<file path="src/rtl/reg_bank_write_arbiter.sv">
// rtl/reg_bank_write_arbiter.sv - round-robin write-port arbiter for an enable-loaded register bank
//
// Shares the single write path of an NREG-entry register bank among three
// requesters that each use a 4-phase req/done handshake.
//
// Ports:
//   clk            system clock, rising edge
//   reset          asynchronous, active-high reset
//   req[2:0]       request per requester (bit i = requester i)
//   addr0..addr2   target register index per requester, stable while req[i]=1
//   data0..data2   write data per requester, stable while req[i]=1
//   wr_en          one-hot load enable to the bank (single-cycle pulse)
//   wr_data        shared data bus to all bank D inputs
//   gnt            one-hot, requester currently being served
//   done           per-requester completion flag
//   err            raised with done when the served address is >= NREG
//   busy           high whenever the controller is not idle

module reg_bank_write_arbiter #(
    parameter int N    = 8,
    parameter int NREG = 8,
    parameter int AW   = 3
) (
    input  logic            clk,
    input  logic            reset,
    input  logic [2:0]      req,
    input  logic [AW-1:0]   addr0,
    input  logic [AW-1:0]   addr1,
    input  logic [AW-1:0]   addr2,
    input  logic [N-1:0]    data0,
    input  logic [N-1:0]    data1,
    input  logic [N-1:0]    data2,
    output logic [NREG-1:0] wr_en,
    output logic [N-1:0]    wr_data,
    output logic [2:0]      gnt,
    output logic [2:0]      done,
    output logic            err,
    output logic            busy
);

    typedef enum logic [1:0] {
        IDLE = 2'd0,
        LOAD = 2'd1,
        ACK  = 2'd2
    } state_t;

    state_t          state, state_nxt;
    logic [1:0]      ptr, ptr_nxt;
    logic [1:0]      win, win_nxt;
    logic [AW-1:0]   addr_l, addr_l_nxt;
    logic [N-1:0]    data_l, data_l_nxt;
    logic            err_flag, err_flag_nxt;

    logic [NREG-1:0] wr_en_nxt;
    logic [N-1:0]    wr_data_nxt;
    logic [2:0]      gnt_nxt, done_nxt;
    logic            err_nxt, busy_nxt;

    logic [1:0]      pick, cand1, cand2;
    logic            in_range;

    function automatic logic [1:0] inc_mod3(input logic [1:0] v);
        return (v == 2'd2) ? 2'd0 : v + 2'd1;
    endfunction

    // Round-robin scan: ptr first, then ptr+1, then ptr+2 (mod 3).
    always_comb begin
        cand1 = inc_mod3(ptr);
        cand2 = inc_mod3(cand1);
        if (req[ptr])
            pick = ptr;
        else if (req[cand1])
            pick = cand1;
        else
            pick = cand2;
    end

    // Address is never truncated; anything past the last register is an error.
    assign in_range = (32'(addr_l) < 32'(NREG));

    always_comb begin
        state_nxt    = state;
        ptr_nxt      = ptr;
        win_nxt      = win;
        addr_l_nxt   = addr_l;
        data_l_nxt   = data_l;
        err_flag_nxt = err_flag;
        wr_en_nxt    = '0;
        wr_data_nxt  = wr_data;
        gnt_nxt      = gnt;
        done_nxt     = done;
        err_nxt      = err;

        case (state)
            IDLE: begin
                if (|req) begin
                    win_nxt   = pick;
                    gnt_nxt   = 3'b001 << pick;
                    state_nxt = LOAD;
                    case (pick)
                        2'd0:    begin addr_l_nxt = addr0; data_l_nxt = data0; end
                        2'd1:    begin addr_l_nxt = addr1; data_l_nxt = data1; end
                        default: begin addr_l_nxt = addr2; data_l_nxt = data2; end
                    endcase
                end
            end
            LOAD: begin
                wr_data_nxt  = data_l;
                err_flag_nxt = !in_range;
                if (in_range)
                    wr_en_nxt[addr_l] = 1'b1;
                ptr_nxt   = inc_mod3(win);
                state_nxt = ACK;
            end
            ACK: begin
                // An early req drop still lands here after the load, so the
                // transaction closes out on the first ACK cycle.
                if (req[win]) begin
                    done_nxt = 3'b001 << win;
                    err_nxt  = err_flag;
                end else begin
                    done_nxt  = 3'b000;
                    gnt_nxt   = 3'b000;
                    err_nxt   = 1'b0;
                    state_nxt = IDLE;
                end
            end
            default: begin
                gnt_nxt   = 3'b000;
                done_nxt  = 3'b000;
                err_nxt   = 1'b0;
                state_nxt = IDLE;
            end
        endcase

        busy_nxt = (state_nxt != IDLE);
    end

    always_ff @(posedge clk or posedge reset) begin
        if (reset) begin
            state    <= IDLE;
            ptr      <= 2'd0;
            win      <= 2'd0;
            addr_l   <= '0;
            data_l   <= '0;
            err_flag <= 1'b0;
            wr_en    <= '0;
            wr_data  <= '0;
            gnt      <= 3'b000;
            done     <= 3'b000;
            err      <= 1'b0;
            busy     <= 1'b0;
        end else begin
            state    <= state_nxt;
            ptr      <= ptr_nxt;
            win      <= win_nxt;
            addr_l   <= addr_l_nxt;
            data_l   <= data_l_nxt;
            err_flag <= err_flag_nxt;
            wr_en    <= wr_en_nxt;
            wr_data  <= wr_data_nxt;
            gnt      <= gnt_nxt;
            done     <= done_nxt;
            err      <= err_nxt;
            busy     <= busy_nxt;
        end
    end

endmodule

</file>
<file path="config.mk">
export PLATFORM = asap7
export DESIGN_NAME = reg_bank_write_arbiter
export DESIGN_NICKNAME = d
export VERILOG_FILES = /design/src/rtl/reg_bank_write_arbiter.sv
export SDC_FILE = /design/constraint.sdc
export NUM_CORES = 1
export LEC_CHECK = 0
export ABC_AREA = 0
export CORE_MARGIN = 2.5
export CORE_UTILIZATION = 35
export CORNER = BC
export CTS_CLUSTER_SIZE = 24
export DETAILED_ROUTE_END_ITERATION = 8
export DONT_BUFFER_PORTS = 1
export PLACE_DENSITY = 0.6
export REMOVE_ABC_BUFFERS = 1
export SLEW_MARGIN = 40
export SYNTH_ARGS = -nofsm -noshare
export SYNTH_HDL_FRONTEND = slang
export SYNTH_SLANG_ARGS = --single-unit
</file>
<file path="constraint.sdc">
# times in ps, capacitances in fF
create_clock -name clk -period 180 [get_ports clk]
set_input_delay 9 -clock clk [delete_from_list [all_inputs] [get_ports clk]]
set_output_delay 9 -clock clk [all_outputs]
set_load 2 [all_outputs]
</file>
* Word-level counts from Yosys, hierarchy flattened
Cells that the tools add are included.
** Word-level totals
- Flip-flop bits (word level) :: 41
- Input port bits :: 38
- Output and inout port bits :: 24
- Logic and storage cells :: 63
** Cells by class
- Add/sub/neg operators :: 3
- $lt $le $gt $ge :: 5
- Equal/unequal tests :: 8
- Shift operators :: 2
- Muxes and demuxes :: 25
- Bitwise gates (word level) :: 1
- Reduce and logical (&&, ||, !) cells :: 8
** Operator list (count)
- $pmux W8 S2 :: 1
- $mux W2 :: 7
- $pmux W3 S2 :: 2
- $lt A2 B3 Y1 const B :: 3
- $mux W3 :: 3
- $pmux W3 S3 :: 1
- $eq A2 B2 Y1 const B :: 4
- $mux W8 :: 1
- $add A2 B1 Y2 const B :: 3
- $bmux W1 S2 :: 3
- $pmux W2 S3 :: 1
- $shl A1 B2 Y3 const A :: 2
- $mux W1 :: 5
- $eq A2 B1 Y1 const B :: 2
- $logic_not A2 Y1 :: 2
- $lt A3 B4 Y1 const B :: 1
- $ne A2 B2 Y1 const B :: 2
- $demux W1 S3 :: 1
- $ge A3 B1 Y1 const B :: 1
- $reduce_and A3 Y1 :: 1
- $reduce_or A3 Y1 :: 1
- $reduce_and A2 Y1 :: 1
- $reduce_bool A2 Y1 :: 1
- $reduce_or A2 Y1 :: 1
- 2 further kinds :: 2

* Longest topological paths before layout
Gate-level depths: netlist of run 1.
- Depth after elaboration :: 9
- Mapped depth :: 6
- Gate-level depth less buffers :: 5

* Least setup slack after synthesis of run 1
OpenSTA, ideal clock, no wires.
- Kind :: reg2reg
- Start point :: register ptr[0]
- End point :: register addr_l[0]
- Library setup time :: 14.6 ps
- Data arrival time :: 150.0 ps
- Data required time :: 165.4 ps
- Setup slack :: 15.3 ps
- Stages on the path, launching flop included :: 7
- Path buffers :: 1
- Path through :: DFFASRHQNx1 -> INVx1 -> AND4x2 -> OR3x2 -> BUFx6f -> AO22x1 -> OA22x2
** On the way
- Word-level cells in the longest chain between the ends :: 8
- Elaborated cells on any way between the ends :: 15
- Those cells by class :: add/sub: 2; eq/ne: 3; mux: 9; reduce/logical: 1
** Ends and longest elaborated chain
- start: declaration :: line 48 : logic [1:0] ptr, ptr_nxt;
- start signal: assignment :: line 155 : ptr <= ptr_nxt;
- $add A2 B1 Y2 / $eq A2 B2 Y1 (equally long branches) :: line 63 : return (v == 2'd2) ? 2'd0 : v + 2'd1;
- $mux W2 :: line 63
- $add A2 B1 Y2, or another cell as far along :: line 63
- $mux W2 / $mux W1 (equally long branches) :: line 63, 72
- $mux W2 :: line 72 : else if (req[cand1])
- $mux W2 * :: line 70 : if (req[ptr])
- $eq A2 B1 Y1 / $logic_not A2 Y1 (equally long branches) :: line 100 : case (pick)
- $pmux W3 S2 * :: line 100
- end signal: assignment :: line 157 : addr_l <= addr_l_nxt;
- end: declaration :: line 50 : logic [AW-1:0] addr_l, addr_l_nxt;
Mark *: on every way between the ends. The rest lies on a longest branch, timed or not. The select of a mux whose other input is x is not followed.
A chain may end at the register's enable or synchronous reset.

* Worst setup path in the final report of run 1
- Start point :: register ptr[1]
- End point :: register data_l[5]
** On the way
- Word-level cells in the longest chain between the ends :: 8
- Elaborated cells on any way between the ends :: 15
- Those cells by class :: add/sub: 2; eq/ne: 3; mux: 9; reduce/logical: 1
** Ends and longest elaborated chain
- $add A2 B1 Y2 / $eq A2 B2 Y1 (equally long branches) :: line 63
- $mux W2 :: line 63
- $add A2 B1 Y2, or another cell as far along :: line 63
- $mux W2 / $mux W1 (equally long branches) :: line 63, 72
- $mux W2 :: line 72
- $mux W2 * :: line 70
- $eq A2 B1 Y1 / $logic_not A2 Y1 (equally long branches) :: line 100
- $pmux W8 S2 * :: line 100
- end signal: assignment :: line 158 : data_l <= data_l_nxt;
- end: declaration :: line 51 : logic [N-1:0] data_l, data_l_nxt;
Marked as above.

==> summary.md, run 1 <==
| Metric | Value |
|---|---|
| Outcome | completed |
| M3 wire length | 342 um |
| Worst EP arrival | 201 ps |
| Worst Skew | 3.91 ps |
| Vias/cell | 5.93 |
| Slowest Stage Delay on Critical Path | 60 ps |
| Placer Congestion | 0.521 |
| Area contributors post-synth | DFFASRHQNx1, AO22x1, AO21x1, INVx1, OA22x2 |
| Number of max-slew violations in the final report | 0 |
| Die height | 14.1 um |
| Filler cells | 411 |
| Vias | 2,283 |
| FP Rows | 33 |
| Setup_tns | 0 ps |
| Async SR Flop Fraction | 100% |
| M4 WL post-DR | 131 um |
| Gr ovfl total | 0 |
| Vias in the first global route | 2,092 |
| Logic gate share of total power | 51.2% |
| DP Area | 32.4 sq um |
| Syn Area/Cell | 0.148 sq um |
| YS warnings | 1 |
| Multi-input gate area | 10.8 sq um |
| Clock latency on the worst-skew pair | 39 ps |
| FF+latch area | 15.2 sq um |
| CTS max path bufs | 2 |
| Clock sink total | 40 |
| CP startpoint kind | flop |
| Post-DP HPWL | 506 um |
| Final setup vio count | 0 |
| Gates resized, CTS repair | 0 |
| Drt wl/cell | 1.96 um |
| DR iter-0 viols | 67 |
| Final hold violations | 0 |
| Htree depth | 2 |
| Yosys top cell area share | 52.2% |
| Num ports | 62 |
| Min Hold Slack | 3.13 ps |
| RSZ-0062 raised after global routing | no |
| Mapped Cells | 197 |
| ANT cells | 0 |
| Clock power share | 11.4% |
| Worst-path maximum fanout | 13 |
| Post-Synthesis Cell Area | 29.1 sq um |
| Post-route cell area | 38.9 sq um |
| Initial DRT Pass Iterations | 4 |
| Root buf cell | BUFx2 |
| Power Internal | 1.01 mW |
| FF+latch count, synth | 40 |
| DIE AREA | 199 sq um |
| Net switching power | 0.626 mW |
| Sequential share of power | 37.4% |
| Synth unique cells | 27 |
| Starting Density | 35.9% |
| Min Tclk post-route | 175 ps |
| Final ANT Viol Nets | 0 |
| Largest net degree at the start of global routing | 27 |
| Cts bufs inserted | 5 |
| Worst vdd ir | 8.68 mV |
| Leakage | 16.7 nW |
| Final WS setup | 5.37 ps |
| Crit-path cells | INVx4, AND3x2, OR3x2, AO22x1, OA22x2 |
| Fin crit share | 97.0% |
| Total Wirelength | 756 um |
| CP max stage cell | DFFASRHQNx1 |
| Overall Power | 1.64 mW |
| CP endpoint kind | flop |
| Core Area | 80.8 sq um |
| Die Wd | 14.1 um |
| GRT Util Overall | 4.57% |
| Pre-CTS WS | 11.0 ps |
| WP data required | 207 ps |
| Count leader, synth | INVx1 |
| Layout net count | 357 |
| Pwr per Cell Area | 42,000 nW/um^2 |
| Share of post-route cells with drive strength above 1 | 39.8% |
| Synth-to-layout area growth | 34.0% |
| Worst-margin pin slew | 69.3 ps |
| Most used DFF post-synth | DFFASRHQNx1 |
| Port bufs | 0 |
| First-pass GRT wire length | 1150 um |
| Setup CP Type | reg2reg |
| Detailed-route DRC error count | 0 |
| Worst hold-check path type | in2reg |
| Sequential share of the synthesized area | 52.2% |
| Clock-pin slew on the worst setup and hold paths | 27 ps |
| Buf/Inv on CP | 1 |
| Leading area contributor after synthesis | DFFASRHQNx1 |
| CTS tree | done |
| Delay-heaviest family, CP | flip-flops |
| Max Clock Freq | 5730 MHz |
| Worst slew margin | 78.3% |
| M2 WL | 242 um |
| Number of max-cap violations | 0 |
| Commonest cells in the netlist | INVx1, DFFASRHQNx1, AO21x1 |
| Sw Ratio | 38.2% |
placed cells by master, fill, tap and decap left out, types with 3 or more instances in the layout:
cell and instances:
OA21x2 9, NOR2x1 3, BUFx3 9, NAND2x1 3
INVx1 42, OR3x1 10, TIEHIx1 40, DFFASRHQNx1 40
AO22x1 15, AND4x1 5, AND2x2 7, OA22x2 11
AND3x1 7, BUFx2 81, AO21x1 21
worst min-delay path, cell delays in order:
cell and delay, ps:
OR3x1 11, NAND3x2 14, OA21x2 20
timing repair:
item,in CTS,in global routing
hold endpoints to repair,28,1
hold buffers,74,1
setup buffers,0,4
endpoints found under the setup margin,0,1
through the flow:
| stage | std cells | utilization [%] |
|---|---|---|
| 4_1_cts | 380 | 47.6 |
| 5_1_grt | 385 | 48.2 |
| 3_3_place_gp | 299 | 40.1 |
| 2_1_floorplan | 226 | - |
| 6_report | 385 | 48.2 |
| 3_5_place_dp | 299 | 40.1 |
worst paths after layout:
check	endpoint	slack, ps	cells past startpoint	startpoint
worst min-delay path	win[1]	3	3	req[2]
worst max register to register	data_l[5]	5	5	ptr[1]
max in group asynchronous	data_l[6]	148	5	reset
worst max-delay path	data_l[5]	5	5	ptr[1]
worst min register to register	wr_en[6]	48	1	addr_l[0]
min in group asynchronous	wr_en[6]	10	5	reset
area by class of cell:
cell class              instances  share of cell area (%)
flip-flops and latches         40                    39.0
multi-input cells             101                    27.8
inverters                      44                    5.17
clock buffers                   7                    1.72
tie cells                      41                    4.61
repair buffers                 86                    16.8
well taps                      66                    4.94
state kept, by name (all words and copies together) (netlist names):
signal   cells
addr_l       3
wr_en        8
gnt          3
state        2
win          2
busy         1
wr_data      8
done         3
ptr          2
data_l       8
power groups by stage:
stage,combinational (mW),sequential (mW),clock [mW]
floorplan,0.629,0.631,0
finish,0.837,0.611,0.187
detailed placement,0.768,0.623,0
global route,0.880,0.619,0.198
CTS,0.805,0.612,0.189
global placement,0.763,0.623,0
cell families (layout without fill, tap and decap cells):
family,after synthesis,in the layout,synth area share (%)
compound gates,58,58,22.9
flops,40,40,52.2
buf+inv,54,137,10.3
other cells,2,41,0.301
simple gates,43,43,14.4
metal layers:
layer	vias up	global-route usage, %	part of all wire (%)
M7	-	0	0
M6	0	0	0
M5	0	1.47	5.2
M4	36	3.79	17
M3	175	8.89	45
M2	1211	8.31	32
M1	861	-	-
(Power assumes the default switching activity.)
==> inputs of run 2 (changes only) <==
--- a/config.mk
+++ b/config.mk
@@ -6,6 +6,8 @@
 export NUM_CORES = 1
 export LEC_CHECK = 0
 export ABC_AREA = 0
+export CAP_MARGIN = 0
+export CORE_ASPECT_RATIO = 1.1
 export CORE_MARGIN = 2.5
 export CORE_UTILIZATION = 35
 export CORNER = BC
@@ -13,6 +15,7 @@
 export DETAILED_ROUTE_END_ITERATION = 8
 export DONT_BUFFER_PORTS = 1
 export PLACE_DENSITY = 0.6
+export RECOVER_POWER = 50
 export REMOVE_ABC_BUFFERS = 1
 export SLEW_MARGIN = 40
 export SYNTH_ARGS = -nofsm -noshare
==> summary.md, run 2 (synthesized netlist as in run 1, its figures left out) <==
| Metric | Value |
|---|---|
| FF-to-FF setup slack | 5 ps (about the same) |
| CP max stage cell | DFFASRHQNx1 (unchanged) |
| DIE AREA | 199 sq um (about the same) |
| First-pass GRT wire length | 1140 um (was 1150 um) |
| Num ports | 62 (unchanged) |
| HP Start | req[1] (was req[2]) |
| Worst vdd ir | 7.53 mV (was 8.68 mV) |
| Worst EP arrival | 200 ps (was 201 ps) |
| Clock latency on the worst-skew pair | 38 ps (was 39 ps) |
| Commonest non-fill, non-tap cell in the layout | BUFx2 (unchanged) |
| Filler cells | 414 (was 411) |
| CTS max path bufs | 2 (unchanged) |
| Port bufs | 0 (unchanged) |
| Number of max-slew violations in the final report | 0 (unchanged) |
| Drt wl/cell | 1.96 um (about the same) |
| Final core utilization | 49.0% (was 48.2%) |
| Core Area | 79.3 sq um (was 80.8 sq um) |
| Leakage | 16.5 nW (was 16.7 nW) |
| Clock power share | 11.5% (was 11.4%) |
| DR iter-0 viols | 51 (was 67) |
| Die height | 14.6 um (was 14.1 um) |
| R2r endpoint | addr_l[1] (was data_l[5]) |
| Fin crit share | 97.4% (was 97.0%) |
| Slowest Stage Delay on Critical Path | 61 ps (was 60 ps) |
| CP endpoint kind | flop (unchanged) |
| Htree depth | 2 (unchanged) |
| FP Rows | 34 (was 33) |
| Gates resized, CTS repair | 0 (unchanged) |
| Vias in the first global route | 2,168 (was 2,092) |
| Largest net degree at the start of global routing | 27 (unchanged) |
| Crit-path cells | INVx4, AND3x2, OR3x2, AO22x1, OA22x2 (unchanged) |
| Pwr per Cell Area | 41,700 nW/um^2 (was 42,000 nW/um^2) |
| Synth-to-layout area growth | 33.6% (was 34.0%) |
| Total Wirelength | 755 um (was 756 um) |
| Worst slew margin | 72.0% (was 78.3%) |
| Worst hold-check path type | in2reg (unchanged) |
| RSZ-0062 raised after global routing | no (unchanged) |
| Gr ovfl total | 0 (unchanged) |
| ANT cells | 0 (unchanged) |
| Clock-pin slew on the worst setup and hold paths | 27 ps (about the same) |
| Placer Congestion | 0.509 (was 0.521) |
| Sequential share of power | 37.8% (was 37.4%) |
| Sw Ratio | 38.3% (was 38.2%) |
| Reg2reg start | ptr[1] (unchanged) |
| Hold path depth | 3 (unchanged) |
| CP Launch Point | ptr[1] (unchanged) |
| R2r worst-path depth | 5 (unchanged) |
| CTS tree | done (unchanged) |
| Logic gate share of total power | 50.7% (was 51.2%) |
| Clock sink total | 40 (unchanged) |
| Final hold violations | 0 (unchanged) |
| Share of post-route cells with drive strength above 1 | 39.6% (was 39.8%) |
| Min Tclk post-route | 175 ps (about the same) |
| Setup CP Type | reg2reg (unchanged) |
| Final ANT Viol Nets | 0 (unchanged) |
| Root buf cell | BUFx2 (unchanged) |
| Hold path endpoint | gnt[0] (was win[1]) |
| Net switching power | 0.620 mW (was 0.626 mW) |
| Delay-heaviest family, CP | flip-flops (unchanged) |
| Max Clock Freq | 5700 MHz (was 5730 MHz) |
| Power Internal | 1.00 mW (was 1.01 mW) |
| Commonest non-fill, non-tap cells in the layout | BUFx2, INVx1, DFFASRHQNx1, TIEHIx1, AO21x1 (unchanged) |
| CP startpoint kind | flop (unchanged) |
| Detailed-route DRC error count | 0 (unchanged) |
| Biggest regs | data_l: 8 flops, wr_data: 8 flops, wr_en: 8 flops (unchanged) |
| Outcome | completed (unchanged) |
| Starting Density | 36.6% (was 35.9%) |
| Worst Skew | 3.34 ps (was 3.91 ps) |
| Worst-path maximum fanout | 13 (unchanged) |
| Buf/Inv on CP | 1 (unchanged) |
| Initial DRT Pass Iterations | 4 (unchanged) |
| Cts bufs inserted | 5 (unchanged) |
| Overall Power | 1.62 mW (was 1.64 mW) |
| WP data required | 205 ps (was 207 ps) |
| GRT Util Overall | 4.53% (was 4.57%) |
| Final setup vio count | 0 (unchanged) |
| Worst-margin pin slew | 89.5 ps (was 69.3 ps) |
| Post-DP HPWL | 524 um (was 506 um) |
| Vias | 2,279 (was 2,283) |
| Number of max-cap violations | 0 (unchanged) |
| Layout net count | 356 (was 357) |
| Die Wd | 13.7 um (was 14.1 um) |
| Setup_tns | 0 ps (unchanged) |
| Vias/cell | 5.90 (was 5.93) |
==> run 2: cell types whose count changed in the layout (fill, tap and decap cells not counted), sizes merged <==
cell | previous run | this run
BUF | 93 | 92
==> run 2: worst max path at each step <==
| stage | slack [ps] | to | depth (start not counted) |
|---|---|---|---|
| after CTS | 6 | addr_l[2] | 5 |
| after floorplan | 7 | ptr[0] | 4 |
| after global routing | 0.6 | addr_l[2] | 5 |
| after global placement | 11 | data_l[3] | 5 |
| final | 5 | addr_l[1] | 5 |
| after detailed placement | 10 | data_l[0] | 5 |
==> run 2: what timing repair did <==
| item | 4_1_cts | 5_1_grt |
|---|---|---|
| hold buffers | 75 | 0 |
| setup endpoints to repair | 0 | 2 |
| setup buffers | 0 | 3 |
| endpoints found under the hold margin | 28 | 0 |
==> run 2: worst reg2reg max path, stage by stage, from the launching register on <==
cell and delay [ps]:
DFFASRHQNx1 61, INVx4 13, AND3x2 24, OR3x2 24
AO22x1 25, OA22x2 17
==> run 2: layout make-up <==
| type | instances | area, sq um | share of cell area [%] |
|---|---|---|---|
| tie | 41 | 1.79 | 4.62 |
| clock buffer | 7 | 0.671 | 1.73 |
| tap | 68 | 1.98 | 5.11 |
| timing repair buffer | 85 | 6.39 | 16.4 |
| sequential | 40 | 15.2 | 39.1 |
| inverter | 44 | 2.01 | 5.18 |
| multi-input combinational | 101 | 10.8 | 27.9 |
==> run 2: layer usage <==
metal	share of wire (%)	vias up	wire length [um]	track usage [%]
M1	-	859	-	-
M7	0	-	0	0
M5	5.2	0	39	1.73
M2	31	1207	232	7.59
M6	0	0	0	0
M4	18	36	138	4.24
M3	46	177	344	8.78
==> run 2: stage by stage <==
step	hold slack, ps	worst slack [ps]	std cells	area (sq um)
global placement	19.5	10.8	301	32.4
global route	2.83	0.620	386	38.8
floorplan	26.7	7.48	226	29.8
finish	2.48	4.71	386	38.8
CTS	1.08	5.50	383	38.6
detailed placement	19.5	9.93	301	32.4
==> run 2: power groups by stage <==
stage	clock, mW	sequential (mW)	combinational, mW
after detailed placement	0	0.624	0.763
after global routing	0.197	0.619	0.866
after floorplan	0	0.631	0.629
after CTS	0.189	0.613	0.803
final	0.187	0.613	0.821
after global placement	0	0.623	0.758
==> inputs of run 3 (changes only) <==
--- a/config.mk
+++ b/config.mk
@@ -14,6 +14,8 @@
 export CTS_CLUSTER_SIZE = 24
 export DETAILED_ROUTE_END_ITERATION = 8
 export DONT_BUFFER_PORTS = 1
+export GPL_TIMING_DRIVEN = 0
+export HOLD_SLACK_MARGIN = 15.0
 export PLACE_DENSITY = 0.6
 export RECOVER_POWER = 50
 export REMOVE_ABC_BUFFERS = 1
==> summary.md, run 3 (synthesized netlist as in run 1, its figures left out) <==
| Metric | Value |
|---|---|
| Layout net count | 394 (was 356) |
| Share of post-route cells with drive strength above 1 | 46.3% (was 39.6%) |
| Min Tclk post-route | 175 ps (about the same) |
| DIE AREA | 199 sq um (unchanged) |
| Final ANT Viol Nets | 0 (unchanged) |
| Detailed-route DRC error count | 0 (unchanged) |
| Biggest regs | data_l: 8 flops, wr_data: 8 flops, wr_en: 8 flops (unchanged) |
| Pwr per Cell Area | 40,200 nW/um^2 (was 41,700 nW/um^2) |
| Commonest non-fill, non-tap cell in the layout | BUFx2 (unchanged) |
| Final setup vio count | 0 (unchanged) |
| GRT Util Overall | 4.70% (was 4.53%) |
| Clock latency on the worst-skew pair | 39 ps (was 38 ps) |
| Placer Congestion | 0.515 (was 0.509) |
| CTS tree | done (unchanged) |
| DR iter-0 viols | 50 (was 51) |
| CP endpoint kind | flop (unchanged) |
| Vias in the first global route | 2,202 (was 2,168) |
| Outcome | completed (unchanged) |
| Worst slew margin | 60.1% (was 72.0%) |
| Final core utilization | 52.7% (was 49.0%) |
| Worst-margin pin slew | 128 ps (was 89.5 ps) |
| Setup CP Type | reg2reg (unchanged) |
| Clock sink total | 40 (unchanged) |
| Gr ovfl total | 0 (unchanged) |
| Final hold violations | 0 (unchanged) |
| FP Rows | 34 (unchanged) |
| Number of max-slew violations in the final report | 0 (unchanged) |
| Commonest non-fill, non-tap cells in the layout | BUFx2, INVx1, DFFASRHQNx1, TIEHIx1, AO21x1 (unchanged) |
| Die Wd | 13.7 um (unchanged) |
| CP startpoint kind | flop (unchanged) |
| Root buf cell | BUFx2 (unchanged) |
| Number of max-cap violations | 0 (unchanged) |
| Synth-to-layout area growth | 43.9% (was 33.6%) |
| Drt wl/cell | 1.93 um (was 1.96 um) |
| ANT cells | 0 (unchanged) |
| Multi-input gate area | 10.9 sq um (was 10.8 sq um) |
| FF+latch area | 15.2 sq um (unchanged) |
| Largest net degree at the start of global routing | 41 (was 27) |
| Initial DRT Pass Iterations | 4 (unchanged) |
| Fin crit share | 97.5% (was 97.4%) |
| Htree depth | 2 (unchanged) |
| Buf/Inv on CP | 2 (was 1) |
| Core Area | 79.3 sq um (unchanged) |
| Delay-heaviest family, CP | flip-flops (unchanged) |
| Worst-path maximum fanout | 12 (was 13) |
| Total Wirelength | 817 um (was 755 um) |
| Post-DP HPWL | 503 um (was 524 um) |
| WP data required | 207 ps (was 205 ps) |
| Setup_tns | 0 ps (unchanged) |
| Filler cells | 404 (was 414) |
| Vias/cell | 5.71 (was 5.90) |
| Port bufs | 0 (unchanged) |
| Die height | 14.6 um (unchanged) |
| Clock-pin slew on the worst setup and hold paths | 25 ps (was 27 ps) |
| Cts bufs inserted | 5 (unchanged) |
| Worst Skew | 3.62 ps (was 3.34 ps) |
| Min Hold Slack | 15.8 ps (was 2.48 ps) |
| Vias | 2,420 (was 2,279) |
| Crit-path cells | INVx4, OR4x1, OAI21x1, BUFx6f, AO21x1, OA22x2 (was INVx4, AND3x2, OR3x2, AO22x1, OA22x2) |
| Worst vdd ir | 6.88 mV (was 7.53 mV) |
| Starting Density | 36.6% (unchanged) |
| Max Clock Freq | 5700 MHz (about the same) |
| CP max stage cell | DFFASRHQNx1 (unchanged) |
| CTS max path bufs | 2 (unchanged) |
| Leakage | 18.5 nW (was 16.5 nW) |
| Worst EP arrival | 202 ps (was 200 ps) |
| Slowest Stage Delay on Critical Path | 61 ps (about the same) |
| Num ports | 62 (unchanged) |
| FF-to-FF setup slack | 5 ps (about the same) |
| First-pass GRT wire length | 1190 um (was 1140 um) |
| Worst hold-check path type | in2reg (unchanged) |
==> run 3: cell type report <==
cell class                 instances  area share [%]
tie                               41            4.29
clock buffer                       6            1.43
clock inverter                     1           0.209
multi-input combinational        102            26.1
inverter                          44            4.88
timing repair buffer             122            22.1
sequential                        40            36.3
tap                               68            4.74
==> run 3: power by group <==
group | total (mW) | internal (mW) | switching [mW]
Sequential | 0.607 | 0.522 | 0.0850
Combinational | 0.881 | 0.433 | 0.448
Clock | 0.192 | 0.0790 | 0.113
==> run 3: timing repair <==
action,4_1_cts,5_1_grt
gates cloned,0,1
pin swaps,0,3
hold endpoints to repair,61,5
resized for setup,0,1
hold buffers,102,9
setup buffers,3,8
endpoints found under the setup margin,33,19
==> run 3: path summary, 6_finish.rpt <==
path / startpoint / endpoint / depth (start not counted)
min reg2reg: addr_l[0] / wr_en[6] / 1
max reg2reg: ptr[1] / addr_l[0] / 6
min: req[1] / win[1] / 4
min in group asynchronous: reset / wr_en[7] / 4
max: ptr[1] / addr_l[0] / 6
max in group asynchronous: reset / wr_data[4] / 4
==> run 3: metal layers <==
layer  routed length (um)  vias up  part of all wire [%]  track usage (%)
M3                    369      165                    45             8.88
M6                      0        0                     0                0
M1                      -      937                     -                -
M7                      0        -                     0                0
M2                    268     1288                    33             8.41
M4                    129       30                    16             3.99
M5                     50        0                   6.1             1.87
==> run 3: tightest hold or removal path: cells and delay by family <==
| kind | cells | cell delay, ps |
|---|---|---|
| compound gates | 1 | 19 |
| simple gates | 2 | 27 |
| buf+inv | 1 | 12 |
==> run 3: through the flow <==
stage / instance area [sq um] / std cells / setup WS [ps] / total power [mW]
after floorplan: 29.8 / 226 / 7.48 / 1.26
after global placement: 31.8 / 294 / -17.7 / 1.35
after detailed placement: 31.8 / 294 / -18.6 / 1.36
after CTS: 40.2 / 406 / -3.68 / 1.62
after global routing: 41.8 / 424 / -0.134 / 1.75
final: 41.8 / 424 / 4.54 / 1.68
